==> src/rtl/imm_encoder_if.sv <==
// Request/response bundle for the immediate encoder: request fields in, encoded
// instruction plus statistics counters out.
interface imm_encoder_if #(
  parameter int unsigned CNT_W = 16,
  parameter int unsigned ERR_W = 8
);
  logic             in_valid;
  logic             in_ready;
  logic [1:0]       in_fmt;
  logic [63:0]      in_imm;
  logic [4:0]       in_rd;
  logic [4:0]       in_rs1;
  logic [4:0]       in_rs2;
  logic [2:0]       in_funct3;
  logic             out_valid;
  logic             out_ready;
  logic [31:0]      out_instr;
  logic             out_err;
  logic [CNT_W-1:0] enc_count;
  logic [ERR_W-1:0] err_count;

  modport master (
    output in_valid, in_fmt, in_imm, in_rd, in_rs1, in_rs2, in_funct3, out_ready,
    input  in_ready, out_valid, out_instr, out_err, enc_count, err_count
  );

  modport slave (
    input  in_valid, in_fmt, in_imm, in_rd, in_rs1, in_rs2, in_funct3, out_ready,
    output in_ready, out_valid, out_instr, out_err, enc_count, err_count
  );
endinterface

==> src/rtl/imm_encoder.sv <==
// Packs LOAD/STORE/BRANCH/JAL fields into a 32-bit RV64 instruction word through a
// two-stage valid/ready pipeline, flagging out-of-range or misaligned immediates.
module imm_encoder #(
  parameter int unsigned CNT_W = 16,
  parameter int unsigned ERR_W = 8
) (
  input logic          clk,
  input logic          rst_n,
  imm_encoder_if.slave bus
);

  localparam logic [1:0] FMT_LOAD   = 2'd0;
  localparam logic [1:0] FMT_STORE  = 2'd1;
  localparam logic [1:0] FMT_BRANCH = 2'd2;
  localparam logic [1:0] FMT_JAL    = 2'd3;

  localparam logic [6:0] OP_LOAD   = 7'b0000011;
  localparam logic [6:0] OP_STORE  = 7'b0100011;
  localparam logic [6:0] OP_BRANCH = 7'b1100011;
  localparam logic [6:0] OP_JAL    = 7'b1101111;

  logic             r_s1_valid;
  logic [31:0]      r_s1_instr;
  logic             r_s1_err;
  logic             r_out_valid;
  logic [31:0]      r_out_instr;
  logic             r_out_err;
  logic [CNT_W-1:0] r_enc_count;
  logic [ERR_W-1:0] r_err_count;

  logic               w_adv1;
  logic               w_adv2;
  logic               w_accept;
  logic               w_deliver;
  logic [31:0]        w_instr;
  logic               w_err;
  logic signed [63:0] w_imm;

  assign w_imm     = $signed(bus.in_imm);
  assign w_adv2    = !r_out_valid || bus.out_ready;
  assign w_adv1    = !r_s1_valid || w_adv2;
  assign w_accept  = bus.in_valid && w_adv1;
  assign w_deliver = r_out_valid && bus.out_ready;

  // Field placement and range/alignment check; ignored inputs never reach w_instr.
  always_comb begin
    w_instr = '0;
    w_err   = 1'b0;
    case (bus.in_fmt)
      FMT_LOAD: begin
        w_instr = {bus.in_imm[11:0], bus.in_rs1, bus.in_funct3, bus.in_rd, OP_LOAD};
        w_err   = (w_imm < -64'sd2048) || (w_imm > 64'sd2047);
      end
      FMT_STORE: begin
        w_instr = {bus.in_imm[11:5], bus.in_rs2, bus.in_rs1, bus.in_funct3,
                   bus.in_imm[4:0], OP_STORE};
        w_err   = (w_imm < -64'sd2048) || (w_imm > 64'sd2047);
      end
      FMT_BRANCH: begin
        w_instr = {bus.in_imm[12], bus.in_imm[10:5], bus.in_rs2, bus.in_rs1,
                   bus.in_funct3, bus.in_imm[4:1], bus.in_imm[11], OP_BRANCH};
        w_err   = (w_imm < -64'sd4096) || (w_imm > 64'sd4094) || bus.in_imm[0];
      end
      FMT_JAL: begin
        w_instr = {bus.in_imm[20], bus.in_imm[10:1], bus.in_imm[11],
                   bus.in_imm[19:12], bus.in_rd, OP_JAL};
        w_err   = (w_imm < -64'sd1048576) || (w_imm > 64'sd1048574) || bus.in_imm[0];
      end
      default: begin
        w_instr = '0;
        w_err   = 1'b0;
      end
    endcase
  end

  // Stage 1: captured encoding and error flag.
  always_ff @(posedge clk or negedge rst_n) begin
    if (!rst_n) begin
      r_s1_valid <= 1'b0;
      r_s1_instr <= '0;
      r_s1_err   <= 1'b0;
    end else if (w_adv1) begin
      r_s1_valid <= bus.in_valid;
      if (w_accept) begin
        r_s1_instr <= w_instr;
        r_s1_err   <= w_err;
      end
    end
  end

  // Stage 2: output register, held while the consumer stalls.
  always_ff @(posedge clk or negedge rst_n) begin
    if (!rst_n) begin
      r_out_valid <= 1'b0;
      r_out_instr <= '0;
      r_out_err   <= 1'b0;
    end else if (w_adv2) begin
      r_out_valid <= r_s1_valid;
      if (r_s1_valid) begin
        r_out_instr <= r_s1_instr;
        r_out_err   <= r_s1_err;
      end
    end
  end

  // Delivery statistics: enc_count wraps, err_count saturates.
  always_ff @(posedge clk or negedge rst_n) begin
    if (!rst_n) begin
      r_enc_count <= '0;
      r_err_count <= '0;
    end else if (w_deliver) begin
      r_enc_count <= r_enc_count + CNT_W'(1);
      if (r_out_err && (r_err_count != {ERR_W{1'b1}})) begin
        r_err_count <= r_err_count + ERR_W'(1);
      end
    end
  end

  assign bus.in_ready  = w_adv1;
  assign bus.out_valid = r_out_valid;
  assign bus.out_instr = r_out_instr;
  assign bus.out_err   = r_out_err;
  assign bus.enc_count = r_enc_count;
  assign bus.err_count = r_err_count;

endmodule

==> src/flat_wrapper.sv <==
// flat-port wrapper written by rule: the top's interface ports become plain ports
module imm_encoder_flat 
#(
  parameter int unsigned CNT_W = 16,
  parameter int unsigned ERR_W = 8
)
  (clk, rst_n, bus_in_valid, bus_in_fmt, bus_in_imm, bus_in_rd, bus_in_rs1, bus_in_rs2, bus_in_funct3, bus_out_ready, bus_in_ready, bus_out_valid, bus_out_instr, bus_out_err, bus_enc_count, bus_err_count);
  imm_encoder_if #(.CNT_W(CNT_W), .ERR_W(ERR_W)) bus_i ();
  input logic clk;
  input logic rst_n;
  input wire logic [$bits(bus_i.in_valid)-1:0] bus_in_valid;
  input wire logic [$bits(bus_i.in_fmt)-1:0] bus_in_fmt;
  input wire logic [$bits(bus_i.in_imm)-1:0] bus_in_imm;
  input wire logic [$bits(bus_i.in_rd)-1:0] bus_in_rd;
  input wire logic [$bits(bus_i.in_rs1)-1:0] bus_in_rs1;
  input wire logic [$bits(bus_i.in_rs2)-1:0] bus_in_rs2;
  input wire logic [$bits(bus_i.in_funct3)-1:0] bus_in_funct3;
  input wire logic [$bits(bus_i.out_ready)-1:0] bus_out_ready;
  output wire logic [$bits(bus_i.in_ready)-1:0] bus_in_ready;
  output wire logic [$bits(bus_i.out_valid)-1:0] bus_out_valid;
  output wire logic [$bits(bus_i.out_instr)-1:0] bus_out_instr;
  output wire logic [$bits(bus_i.out_err)-1:0] bus_out_err;
  output wire logic [$bits(bus_i.enc_count)-1:0] bus_enc_count;
  output wire logic [$bits(bus_i.err_count)-1:0] bus_err_count;
  assign bus_i.in_valid = bus_in_valid;
  assign bus_i.in_fmt = bus_in_fmt;
  assign bus_i.in_imm = bus_in_imm;
  assign bus_i.in_rd = bus_in_rd;
  assign bus_i.in_rs1 = bus_in_rs1;
  assign bus_i.in_rs2 = bus_in_rs2;
  assign bus_i.in_funct3 = bus_in_funct3;
  assign bus_i.out_ready = bus_out_ready;
  assign bus_in_ready = bus_i.in_ready;
  assign bus_out_valid = bus_i.out_valid;
  assign bus_out_instr = bus_i.out_instr;
  assign bus_out_err = bus_i.out_err;
  assign bus_enc_count = bus_i.enc_count;
  assign bus_err_count = bus_i.err_count;
  imm_encoder #(.CNT_W(CNT_W), .ERR_W(ERR_W)) u_core (.clk(clk), .rst_n(rst_n), .bus(bus_i));
endmodule
==> config.mk <==
export PLATFORM = asap7
export DESIGN_NAME = imm_encoder_flat
export DESIGN_NICKNAME = d
export VERILOG_FILES = /design/src/rtl/imm_encoder_if.sv /design/src/rtl/imm_encoder.sv /design/src/flat_wrapper.sv
export SDC_FILE = /design/constraint.sdc
export NUM_CORES = 1
export LEC_CHECK = 0
export BUFFER_PORTS_ARGS = -buffer_cell BUFx4_ASAP7_75t_R
export CORE_MARGIN = 1
export CORE_UTILIZATION = 25
export CORNER = BC
export CTS_BUF_LIST = BUFx16f_ASAP7_75t_R
export DETAILED_ROUTE_END_ITERATION = 10
export GPL_TIMING_DRIVEN = 1
export PLACE_DENSITY = 0.52
export SYNTH_ARGS = -nofsm -noshare
export SYNTH_HDL_FRONTEND = slang
export SYNTH_SLANG_ARGS = --single-unit
==> constraint.sdc <==
# times in ps, capacitances in fF
create_clock -name clk -period 340 [get_ports clk]
set_input_delay 68 -clock clk [delete_from_list [all_inputs] [get_ports clk]]
set_output_delay 68 -clock clk [all_outputs]
set_load 5 [all_outputs]
Word-level counts from Yosys, hierarchy flattened:

Cells that the tools add are included.

* add/sub/neg operators: 2
* reduce and logical (&&, ||, !) cells: 17
* equal/unequal tests: 4
* $lt $le $gt $ge: 6
* multiplexer cells: 2

Operator list (count)
* $pmux W32 S4: 1
* $gt A64 B12 Y1 const B: 1
* $gt A64 B13 Y1 const B: 1
* $gt A64 B21 Y1 const B: 1
* $lt A64 B12 Y1 const B: 1
* $lt A64 B13 Y1 const B: 1
* $lt A64 B21 Y1 const B: 1
* $add A16 B1 Y16 const B: 1
* $add A8 B1 Y8 const B: 1
* $ne A8 B8 Y1 const B: 1
* $logic_or A1 B1 Y1: 7
* $reduce_and A2 Y1: 3
* $eq A2 B2 Y1 const B: 2
* $logic_and A1 B1 Y1: 3
* $pmux W1 S3: 1
* $eq A2 B1 Y1 const B: 1
* $logic_not A1 Y1: 2
* $logic_not A2 Y1: 1
* $reduce_or A2 Y1: 1

* word-level logic and storage cells: 39
* output and inout port bits: 59
* bits of input ports: 88
* register bits: 92

Logic depth before layout (Yosys ltp):

Gate-level depths: netlist (run 1).

* depth after elaboration: 5
* gate-level depth with buffers: 7
* depth with buffers taken out: 6

Worst setup path before layout (run 1):

Ideal clock, no wire load.

* kind: input to register
* start: input port bus_out_ready
* end: register u_core.r_enc_count[15] (netlist: u_core.bus.enc_count[15])
* library setup time: 15.6 ps
* stages: 6
* arrival time: 231.9 ps
* required time: 324.4 ps
* setup slack: 92.5 ps
* path buffers: 0
* cell sequence: INVx1 OR5x1 OR5x1 OR3x1 OR4x1 XNOR2x1

* word-level cells in the longest chain between the ends: 1

Ends and longest elaborated chain
* from (decl): RTL line flat_wrapper.sv:18 `input wire logic [$bits(bus_i.out_ready)-1:0] bus_out_ready;`
* $logic_and A1 B1 Y1: RTL line imm_encoder.sv:43 `assign w_deliver = r_out_valid && bus.out_ready;`
* to (signal assigned): RTL line imm_encoder.sv:112 `r_enc_count <= r_enc_count + CNT_W'(1);`
* to (decl): RTL line imm_encoder.sv:28 `logic [CNT_W-1:0] r_enc_count;`

No other way between the ends.
A chain may end at the register's enable or synchronous reset.

Final worst setup path (run 1):

* start: register u_core.r_out_valid (netlist: u_core.bus.out_valid)
* end: register u_core.r_enc_count[15] (netlist: u_core.bus.enc_count[15])

* word-level cells in the longest chain between the ends: 1

Ends and longest elaborated chain
* from (decl): RTL line imm_encoder.sv:25 `logic r_out_valid;`
* from (signal assigned): RTL line imm_encoder.sv:98 `r_out_valid <= r_s1_valid;`
* $logic_and A1 B1 Y1: RTL line imm_encoder.sv:43

No other way between the ends.

==> results of run 1 <==
## worst min path at each step
stage	start	to	slack (ps)
finish	u_core.r_s1_instr[1]	u_core.r_s1_instr[1]	39
global placement	u_core.r_s1_instr[1]	u_core.r_s1_instr[1]	39
detailed placement	u_core.r_s1_instr[1]	u_core.r_s1_instr[1]	39
floorplan	u_core.r_s1_instr[1]	u_core.r_s1_instr[1]	38
CTS	u_core.r_s1_instr[1]	u_core.r_s1_instr[1]	39
global route	u_core.r_s1_instr[1]	u_core.r_s1_instr[1]	41
## per-layer routing
metal / GRT usage, % / part of all wire [%] / vias up / wire length, µm
M5: 1.656 / 3.3 / 0 / 49
M7: 0 / 0 / - / 0
M4: 3.818 / 12 / 61 / 183
M3: 10.63 / 45 / 251 / 673
M1: - / - / 1838 / -
M6: 0 / 0 / 0 / 0
M2: 12.18 / 40 / 2570 / 593
## area by class of cell
cell class	count	share of cell area, %
clock inverter	7	0.9802
timing repair buffer	148	17.01
tap	118	3.856
clock buffer	9	3.235
tie	87	4.264
multi-input combinational	264	30.50
inverter	74	3.627
sequential	86	36.53
## flip-flops by register name (all words and copies together) (netlist names)
signal,cells
u_core.bus.enc_count,16
u_core.bus.err_count,8
u_core.bus.out_err,1
u_core.bus.out_instr,29
u_core.bus.out_valid,1
u_core.r_s1_err,1
u_core.r_s1_instr,29
u_core.r_s1_valid,1
## power by group
part           switching, W  internal, W
combinational      0.000291     0.000290
clock              0.000181     0.000255
sequential        0.0000658     0.000476
total              0.000538      0.00102
## kinds of logic (layout without fill, tap and decap cells)
family / count (synthesis) / count (layout)
and+or+nand+nor: 149 / 149
buffers and inverters: 94 / 238
other: 2 / 87
xor gates and xnor gates: 19 / 19
AOI/OAI and AO/OA: 96 / 96
DFF: 86 / 86
## Yosys cell counts
master	number
XNOR2x2	16
AOI22x1	1
TIEHIx1	1
OA21x2	42
XOR2x2	1
AO21x1	19
OR2x2	9
BUFx2	20
NOR2x1	15
XNOR2x1	2
NAND2x1	49
NOR3x1	2
TIELOx1	1
AND5x1	7
AOI221x1	1
AND2x2	8
AND4x1	13
OR5x1	6
INVx1	74
OR4x1	13
AND3x1	11
AOI21x1	11
OR3x1	16
OA211x2	16
OAI21x1	6
DFFASRHQNx1	86
## per-stage QoR
stage	total power, W	worst slack, ps	util, %	hold slack [ps]	cells
floorplan	0.0009278	92.52	-	37.51	531
global placement	0.001132	63.43	33.46	39.27	777
detailed placement	0.001137	61.04	33.46	39.18	777
CTS	0.001574	81.75	34.93	39.47	793
global route	0.001608	74.94	34.93	40.50	793
finish	0.001558	81.96	34.93	39.41	793
==> results.ini, run 1 <==
[outcome]
status = finished clean

[cts]
cts.htree.levels = 3
numCtsBuffers = 9
clock-sinks = 86
clockBufferDepth = 2
cts_hold_buf = 0
cts_tree = done
root_buffer = BUFx16f
clock_latency_ps = 40
clkTransAtPathRegs_ps = 10
cts_setup_buffers = 0
post_cts_resize_count = 0

[layout]
num-fill-cells = 1223
n_antenna_cell = 0
multi_input_area_um2 = 27.22
seq_area_um2 = 32.60
drive_above_1_share_pct = 38.07
syn_to_final_growth_pct = 38.26
final_cell_mix = BUFx4 (145), DFFASRHQNx1 (86), TIEHIx1 (86)
final_common_cell = BUFx4
fin_nets = 758
design_area_um2 = 89.24

[floorplan]
rows = 59
die_w_um = 18.07
ios = 147
initial_core_util_pct = 25.26
die-area_um2 = 326.5
core_area_um2 = 255.5
die_h_um = 18.07

[logic_synthesis]
synth_cell_type_count = 26
synth_xor_area_share_pct = 4.766
synth-simple-area-share_pct = 21.59
yosys.area.top_type = DFFASRHQNx1
synth_fa_ha_area_share_pct = 0
yosysTopAreaCellShare_pct = 50.51
ys_seq_area_share_pct = 50.51
synth_comb_area_leader = simple AND/OR/NAND/NOR gates
synth_seq_cells = 86
synth_compound_area_share_pct = 15.72
syn_avg_cell_area_um2 = 0.1447
synthesis.area_um2 = 64.55
synth_area_leaders = DFFASRHQNx1 (51%), NAND2x1 (6.6%), OA21x2 (6.6%)
syn-instance-count = 446
ys_warn_count = 1

[worst_setup_path]
r2r_setup_slack_ps = 82
worstPathCellList = OR2x2 > OR5x1 > OR5x1 > OR3x1 > OR4x1 > XNOR2x1
path_delay_family = simple AND/OR/NAND/NOR gates
timing.rr.end = u_core.bus.enc_count[15]
required_ps = 363
worstPathArrival_ps = 281
critPathLaunchType = flop
crit_start = u_core.bus.out_valid
cp_slowest_cell = DFFASRHQNx1
setup.worst_path.end = u_core.bus.enc_count[15]
cp_num_cells = 6
reg2reg_depth = 6
crit_fanout = 5
cp-end-kind = flop
slowest_delay_ps = 53
timing.critical_path.mode_cell = OR5x1
crit_type = flop to flop
crit_buf_inv = 0
r2r_start = u_core.bus.out_valid

[power]
p_leak_nw = 47.40
ir_worst_vdd_mv = 6.469
power.density_mw_per_mm2 = 17460

[place]
place_congestion = 0.5619
hpwlAfterDp_um = 1184
portBuffers = 145
dpl-instance-area_um2 = 85.48

[drt]
vias = 4720
route.detailed.wl_per_inst_um = 1.892
drt_pre_antenna_iters = 3
drtIter0Drc = 71
routed_wl_um = 1500
viasPerCell = 5.952
drc = 0
antenna_left = 0

[flow_run]
maxCapViolCount = 0

[worst_hold_path]
hold_path_class = flop to flop
min_delay_path_depth = 1

[grt]
grt-ovfl-total = 0
grt_pass1_wl_um = 2372
grt_usage_pct = 5.716
grt_max_degree = 87
grt_pass1_vias = 4673

[timing]
skew_ps = 3.645
hold_violations = 0
fmax_ghz = 3.875
worstMarginPinSlew_ps = 172.3
slew_violations = 0
max-slew-margin-rel_pct = 46.17
fin_crit_sh_pct = 75.89
rsz0062_at_grt = false
final.min_clock_period_ps = 258.0
setup_viol = 0
tns_ps = 0

No activity file was read; power rests on OpenSTA's default activity.
==> run 2: changes to the inputs <==
--- a/config.mk
+++ b/config.mk
@@ -12,7 +12,7 @@
 export CTS_BUF_LIST = BUFx16f_ASAP7_75t_R
 export DETAILED_ROUTE_END_ITERATION = 10
 export GPL_TIMING_DRIVEN = 1
-export PLACE_DENSITY = 0.52
+export PLACE_DENSITY = 0.53
 export SYNTH_ARGS = -nofsm -noshare
 export SYNTH_HDL_FRONTEND = slang
 export SYNTH_SLANG_ARGS = --single-unit
==> constraint.sdc (replaced) <==
# times in ps, capacitances in fF
create_clock -name clk -period 230 [get_ports clk]
set_input_delay 46 -clock clk [delete_from_list [all_inputs] [get_ports clk]]
set_output_delay 46 -clock clk [all_outputs]
set_load 5 [all_outputs]
==> run 2 against run 1 <==
  * Register-to-register slack got worse by 75 ps
  * Non-clock buffer count increased by 15
  * Global-route usage barely moved
  * Die area unchanged
  * First-iteration DRC count up 21%
  * Clock power rose by 41%
  * Sequential cell count stayed put
  * Critical endpoint unchanged
  * Largest cell class unchanged
  * Largest power group unchanged
  * Highest routed layer unchanged
==> results.ini, run 2 (synthesis results as in run 1) <==
[power]
power.density_mw_per_mm2 = 25430  ; was 17460 mW/mm²
p_leak_nw = 48.70  ; was 47.40 nW
ir_worst_vdd_mv = 11.63  ; was 6.469 mV

[cts]
cts.htree.levels = 3  ; unchanged
post_cts_resize_count = 0  ; unchanged
clock_latency_ps = 39  ; was 40 ps
clockBufferDepth = 2  ; unchanged
clock-sinks = 86  ; unchanged
cts_hold_buf = 0  ; unchanged
numCtsBuffers = 9  ; unchanged
clkTransAtPathRegs_ps = 10  ; about the same
cts_setup_buffers = 0  ; unchanged
root_buffer = BUFx16f  ; unchanged
cts_tree = done  ; unchanged

[drt]
drt_pre_antenna_iters = 4  ; was 3
wl_m2_um = 588  ; was 593 µm
route.detailed.wl_per_inst_um = 1.875  ; was 1.892 µm
vias = 4824  ; was 4720
drtIter0Drc = 86  ; was 71
routed_wl_um = 1515  ; was 1500 µm
antenna_left = 0  ; unchanged
viasPerCell = 5.970  ; was 5.952
wl_m3_um = 703  ; was 673 µm
drc = 0  ; unchanged
wl_m4_um = 178  ; was 183 µm
routed.top_layer = M5  ; unchanged

[floorplan]
core_area_um2 = 255.5  ; unchanged
ios = 147  ; unchanged
die_h_um = 18.07  ; unchanged
rows = 59  ; unchanged
initial_core_util_pct = 25.26  ; unchanged
die-area_um2 = 326.5  ; unchanged
die_w_um = 18.07  ; unchanged

[worst_setup_path]
timing.rr.end = u_core.bus.enc_count[15]  ; unchanged
required_ps = 253  ; was 363 ps
crit_start = u_core.bus.enc_count[3]  ; was u_core.bus.out_valid
crit_type = flop to flop  ; unchanged
r2r_start = u_core.bus.enc_count[3]  ; was u_core.bus.out_valid
r2r_setup_slack_ps = 7  ; was 82 ps
critPathLaunchType = flop  ; unchanged
setup.worst_path.end = u_core.bus.enc_count[15]  ; unchanged
crit_fanout = 5  ; unchanged
reg2reg_depth = 6  ; unchanged
cp-end-kind = flop  ; unchanged
worstPathArrival_ps = 246  ; was 281 ps

[layout]
final_common_cell = BUFx4  ; unchanged
syn_to_final_growth_pct = 39.85  ; was 38.26%
n_antenna_cell = 0  ; unchanged
num-fill-cells = 1235  ; was 1223
fin_nets = 773  ; was 758
drive_above_1_share_pct = 39.28  ; was 38.07%
instances_no_fill = 808  ; was 793
utilization_pct = 35.33  ; was 34.93%
final_cell_mix = BUFx4 (145), DFFASRHQNx1 (86), TIEHIx1 (86)  ; unchanged
design_area_um2 = 90.26  ; was 89.24 µm²

[timing]
worstMarginPinSlew_ps = 100.9  ; was 172.3 ps
slew_violations = 0  ; unchanged
setup_viol = 0  ; unchanged
hold_violations = 0  ; unchanged
max-slew-margin-rel_pct = 68.48  ; was 46.17%
rsz0062_at_grt = false  ; unchanged
fmax_ghz = 4.481  ; was 3.875 GHz
skew_ps = 3.514  ; was 3.645 ps
fin_crit_sh_pct = 97.02  ; was 75.89%
final.min_clock_period_ps = 223.1  ; was 258.0 ps
whs_ps = 13.39  ; was 39.41 ps
tns_ps = 0  ; unchanged

[grt]
grt_pass1_wl_um = 2398  ; was 2372 µm
grt_usage_pct = 5.762  ; was 5.716%
grt-ovfl-total = 0  ; unchanged
grt_pass1_vias = 4691  ; was 4673
grt_max_degree = 38  ; was 87

[worst_hold_path]
hold_path_class = input port to async pin  ; was flop to flop

[place]
dpl-instance-area_um2 = 86.78  ; was 85.48 µm²
portBuffers = 145  ; unchanged
hpwlAfterDp_um = 1239  ; was 1184 µm
place_congestion = 0.5622  ; was 0.5619
place_inst = 791  ; was 777

[outcome]
status = finished clean  ; unchanged

[flow_run]
maxCapViolCount = 0  ; unchanged

[run 2: changes by cell type in the layout (fill, tap and decap cells not counted), sizes merged]
cell / change
CKINVDC: -1
BUF: +15
INV: +1
[run 2: metrics by stage]
| step | power (W) | setup slack, ps |
|---|---|---|
| final | 0.002295 | 6.853 |
| after global routing | 0.002368 | 1.023 |
| after CTS | 0.002318 | 5.180 |
| after detailed placement | 0.001699 | 1.831 |
| after global placement | 0.001691 | 1.614 |
| after floorplan | 0.001371 | -16.21 |
[run 2: how the worst min path moves through the flow]
stage | end | slack, ps | depth (start not counted)
3_3_place_gp | u_core.r_s1_instr[1] | 39 | 1
3_5_place_dp | u_core.r_s1_instr[1] | 39 | 1
2_1_floorplan | u_core.bus.enc_count[0] | 29 | 0
5_1_grt | u_core.bus.enc_count[15] | 12 | 1
6_report | u_core.bus.enc_count[15] | 13 | 1
4_1_cts | u_core.bus.enc_count[15] | 17 | 1
[run 2: layout make-up]
class	instances	area, µm²	share of cell area [%]
clock buffers	9	2.887	3.198
clock inverters	7	0.5103	0.5653
inverters	74	3.237	3.586
multi-input cells	264	27.24	30.17
flip-flops and latches	86	32.60	36.12
well taps	118	3.441	3.812
tie cells	87	3.805	4.216
repair buffers	163	16.55	18.33
[run 2: worst max-delay path, cell delays in order, from the launching register on]
cell and delay, ps:
DFFASRHQNx1 41, OR2x2 21, OR5x1 36, OR5x1 38, OR3x2 30, OR4x1 31, XNOR2x1 10
[run 2: power breakdown]
part	internal [W]	total, W	switching (W)	leakage [nW]
Clock	0.000369	0.000615	0.000246	3.28
Sequential	0.000703	0.000795	0.0000922	10.5
Combinational	0.000443	0.000885	0.000443	35.0
Total	0.00151	0.00230	0.000780	48.7
[run 2: routing by layer]
layer,global-route usage (%),vias to the layer above
M1,-,1867
M2,12.60,2628
M3,10.83,263
M4,3.481,66
M5,1.532,0
M6,0,0
M7,0,-
==> run 3: changes to the inputs <==
--- a/config.mk
+++ b/config.mk
@@ -6,7 +6,7 @@
 export NUM_CORES = 1
 export LEC_CHECK = 0
 export BUFFER_PORTS_ARGS = -buffer_cell BUFx4_ASAP7_75t_R
-export CORE_MARGIN = 1
+export CORE_MARGIN = 2
 export CORE_UTILIZATION = 25
 export CORNER = BC
 export CTS_BUF_LIST = BUFx16f_ASAP7_75t_R
==> run 3 against run 2 <==
  * Clock skew shrank 0.52 ps
  * Total power grew 0.56%
  * Largest cell class unchanged
  * Critical path depth is the same
  * Non-clock buffer count down 4
  * Maximum frequency is 0.76% lower
  * Wire length increased by 12%
==> results.ini, run 3 (synthesis results as in run 1) <==
[layout]
final_cell_mix = BUFx4 (145), DFFASRHQNx1 (86), TIEHIx1 (86)  ; unchanged
syn_to_final_growth_pct = 39.60  ; was 39.85%
fin_nets = 769  ; was 773
n_antenna_cell = 0  ; unchanged
utilization_pct = 36.00  ; was 35.33%
num-fill-cells = 1240  ; was 1235
final_common_cell = BUFx4  ; unchanged
drive_above_1_share_pct = 39.21  ; was 39.28%

[grt]
grt-ovfl-total = 0  ; unchanged
grt_max_degree = 87  ; was 38
grt_pass1_vias = 4693  ; was 4691
grt_usage_pct = 5.026  ; was 5.762%
grt_pass1_wl_um = 2584  ; was 2398 µm

[timing]
final.min_clock_period_ps = 224.9  ; was 223.1 ps
slew_violations = 0  ; unchanged
skew_ps = 2.998  ; was 3.514 ps
hold_violations = 0  ; unchanged
max-slew-margin-rel_pct = 37.51  ; was 68.48%
fmax_ghz = 4.447  ; was 4.481 GHz
worstMarginPinSlew_ps = 200.0  ; was 100.9 ps
setup_ws_ps = 5.143  ; was 6.853 ps
fin_crit_sh_pct = 97.76  ; was 97.02%
setup_viol = 0  ; unchanged

[cts]
clockBufferDepth = 2  ; unchanged
clock_latency_ps = 38  ; was 39 ps
cts_hold_buf = 0  ; unchanged
numCtsBuffers = 9  ; unchanged
clkTransAtPathRegs_ps = 12  ; was 10 ps
root_buffer = BUFx16f  ; unchanged
cts_tree = done  ; unchanged
cts.htree.levels = 3  ; unchanged
clock-sinks = 86  ; unchanged

[floorplan]
die_h_um = 20.07  ; was 18.07 µm
die-area_um2 = 402.7  ; was 326.5 µm²
rows = 58  ; was 59
die_w_um = 20.07  ; was 18.07 µm
initial_core_util_pct = 25.79  ; was 25.26%
core_area_um2 = 250.3  ; was 255.5 µm²
ios = 147  ; unchanged

[worst_setup_path]
critPathLaunchType = flop  ; unchanged
crit_type = flop to flop  ; unchanged
r2r_setup_slack_ps = 5  ; was 7 ps
timing.rr.end = u_core.bus.enc_count[15]  ; unchanged
r2r_start = u_core.bus.enc_count[0]  ; was u_core.bus.enc_count[3]
reg2reg_depth = 6  ; unchanged
crit_fanout = 5  ; unchanged
worstPathArrival_ps = 247  ; was 246 ps
cp-end-kind = flop  ; unchanged
required_ps = 252  ; was 253 ps

[power]
power.density_mw_per_mm2 = 25620  ; was 25430 mW/mm²
ir_worst_vdd_mv = 10.25  ; was 11.63 mV
p_leak_nw = 48.47  ; was 48.70 nW

[place]
pre_cts_ws_ps = -3.505  ; was 1.831 ps
portBuffers = 145  ; unchanged
place_congestion = 0.5395  ; was 0.5622
hpwlAfterDp_um = 1386  ; was 1239 µm

[drt]
vias = 4783  ; was 4824
viasPerCell = 5.964  ; was 5.970
routed_wl_um = 1693  ; was 1515 µm
antenna_left = 0  ; unchanged
drtIter0Drc = 118  ; was 86
route.detailed.wl_per_inst_um = 2.111  ; was 1.875 µm
drt_pre_antenna_iters = 4  ; unchanged
drc = 0  ; unchanged

[flow_run]
maxCapViolCount = 0  ; unchanged

[outcome]
status = finished clean  ; unchanged

[worst_hold_path]
min_to = u_core.r_s1_instr[27]
worstHoldStart = bus_in_imm[7]
min_delay_path_depth = 2
hold_path_class = input port to flop  ; was input port to async pin

[run 3: area by class of cell]
cell class,count,area [µm²],share of cell area (%)
clock buffers,9,2.887,3.204
clock inverters,7,0.8165,0.9061
inverters,74,3.237,3.592
multi-input cells,264,27.24,30.23
flip-flops and latches,86,32.60,36.18
well taps,116,3.383,3.754
tie cells,87,3.805,4.223
repair buffers,159,16.14,17.91
[run 3: critical path, stage by stage (launching register included)]
cell	delay (ps)
DFFASRHQNx1	42
OR2x2	22
OR5x1	36
OR5x1	37
OR3x2	30
OR4x1	31
XNOR2x1	10
[run 3: where the power goes]
group | total (W) | leakage (nW) | switching (W) | internal (W)
registers | 0.000798 | 10.5 | 0.0000938 | 0.000704
clock network | 0.000633 | 3.39 | 0.000260 | 0.000373
logic | 0.000877 | 34.6 | 0.000441 | 0.000436
[run 3: repair_timing]
action / in CTS / in global routing
setup buffers: 0 / 1
gates resized for setup: 0 / 0
hold endpoints to repair: 0 / 0
endpoints found under the setup margin: 0 / 1
[run 3: worst max-delay path by stage]
stage,from,to
after global routing,u_core.bus.enc_count[0],u_core.bus.enc_count[15]
after detailed placement,bus_out_ready,u_core.bus.enc_count[15]
after global placement,bus_out_ready,u_core.bus.enc_count[15]
after floorplan,u_core.bus.out_valid,u_core.bus.enc_count[15]
after CTS,u_core.bus.enc_count[2],u_core.bus.enc_count[15]
final,u_core.bus.enc_count[0],u_core.bus.enc_count[15]
[run 3: through the flow]
| stage | cell area, µm² | TNS, ps | power, W | cells | hold WS [ps] |
|---|---|---|---|---|---|
| 2_1_floorplan | 68.28 | -36.86 | 0.001371 | 531 | 29.10 |
| 3_3_place_gp | 86.31 | -2.957 | 0.001689 | 785 | 39.08 |
| 3_5_place_dp | 86.31 | -3.954 | 0.001696 | 785 | 38.80 |
| 4_1_cts | 90.02 | 0 | 0.002333 | 801 | 23.64 |
| 5_1_grt | 90.10 | -0.3752 | 0.002385 | 802 | 23.88 |
| 6_report | 90.10 | 0 | 0.002308 | 802 | 25.53 |
[run 3: metal layers]
metal	track usage (%)	vias up	wire, µm
M1	-	1859	-
M2	9.970	2570	622
M3	8.903	279	726
M4	3.902	73	245
M5	2.242	2	99
M6	0	0	0
M7	0	-	0
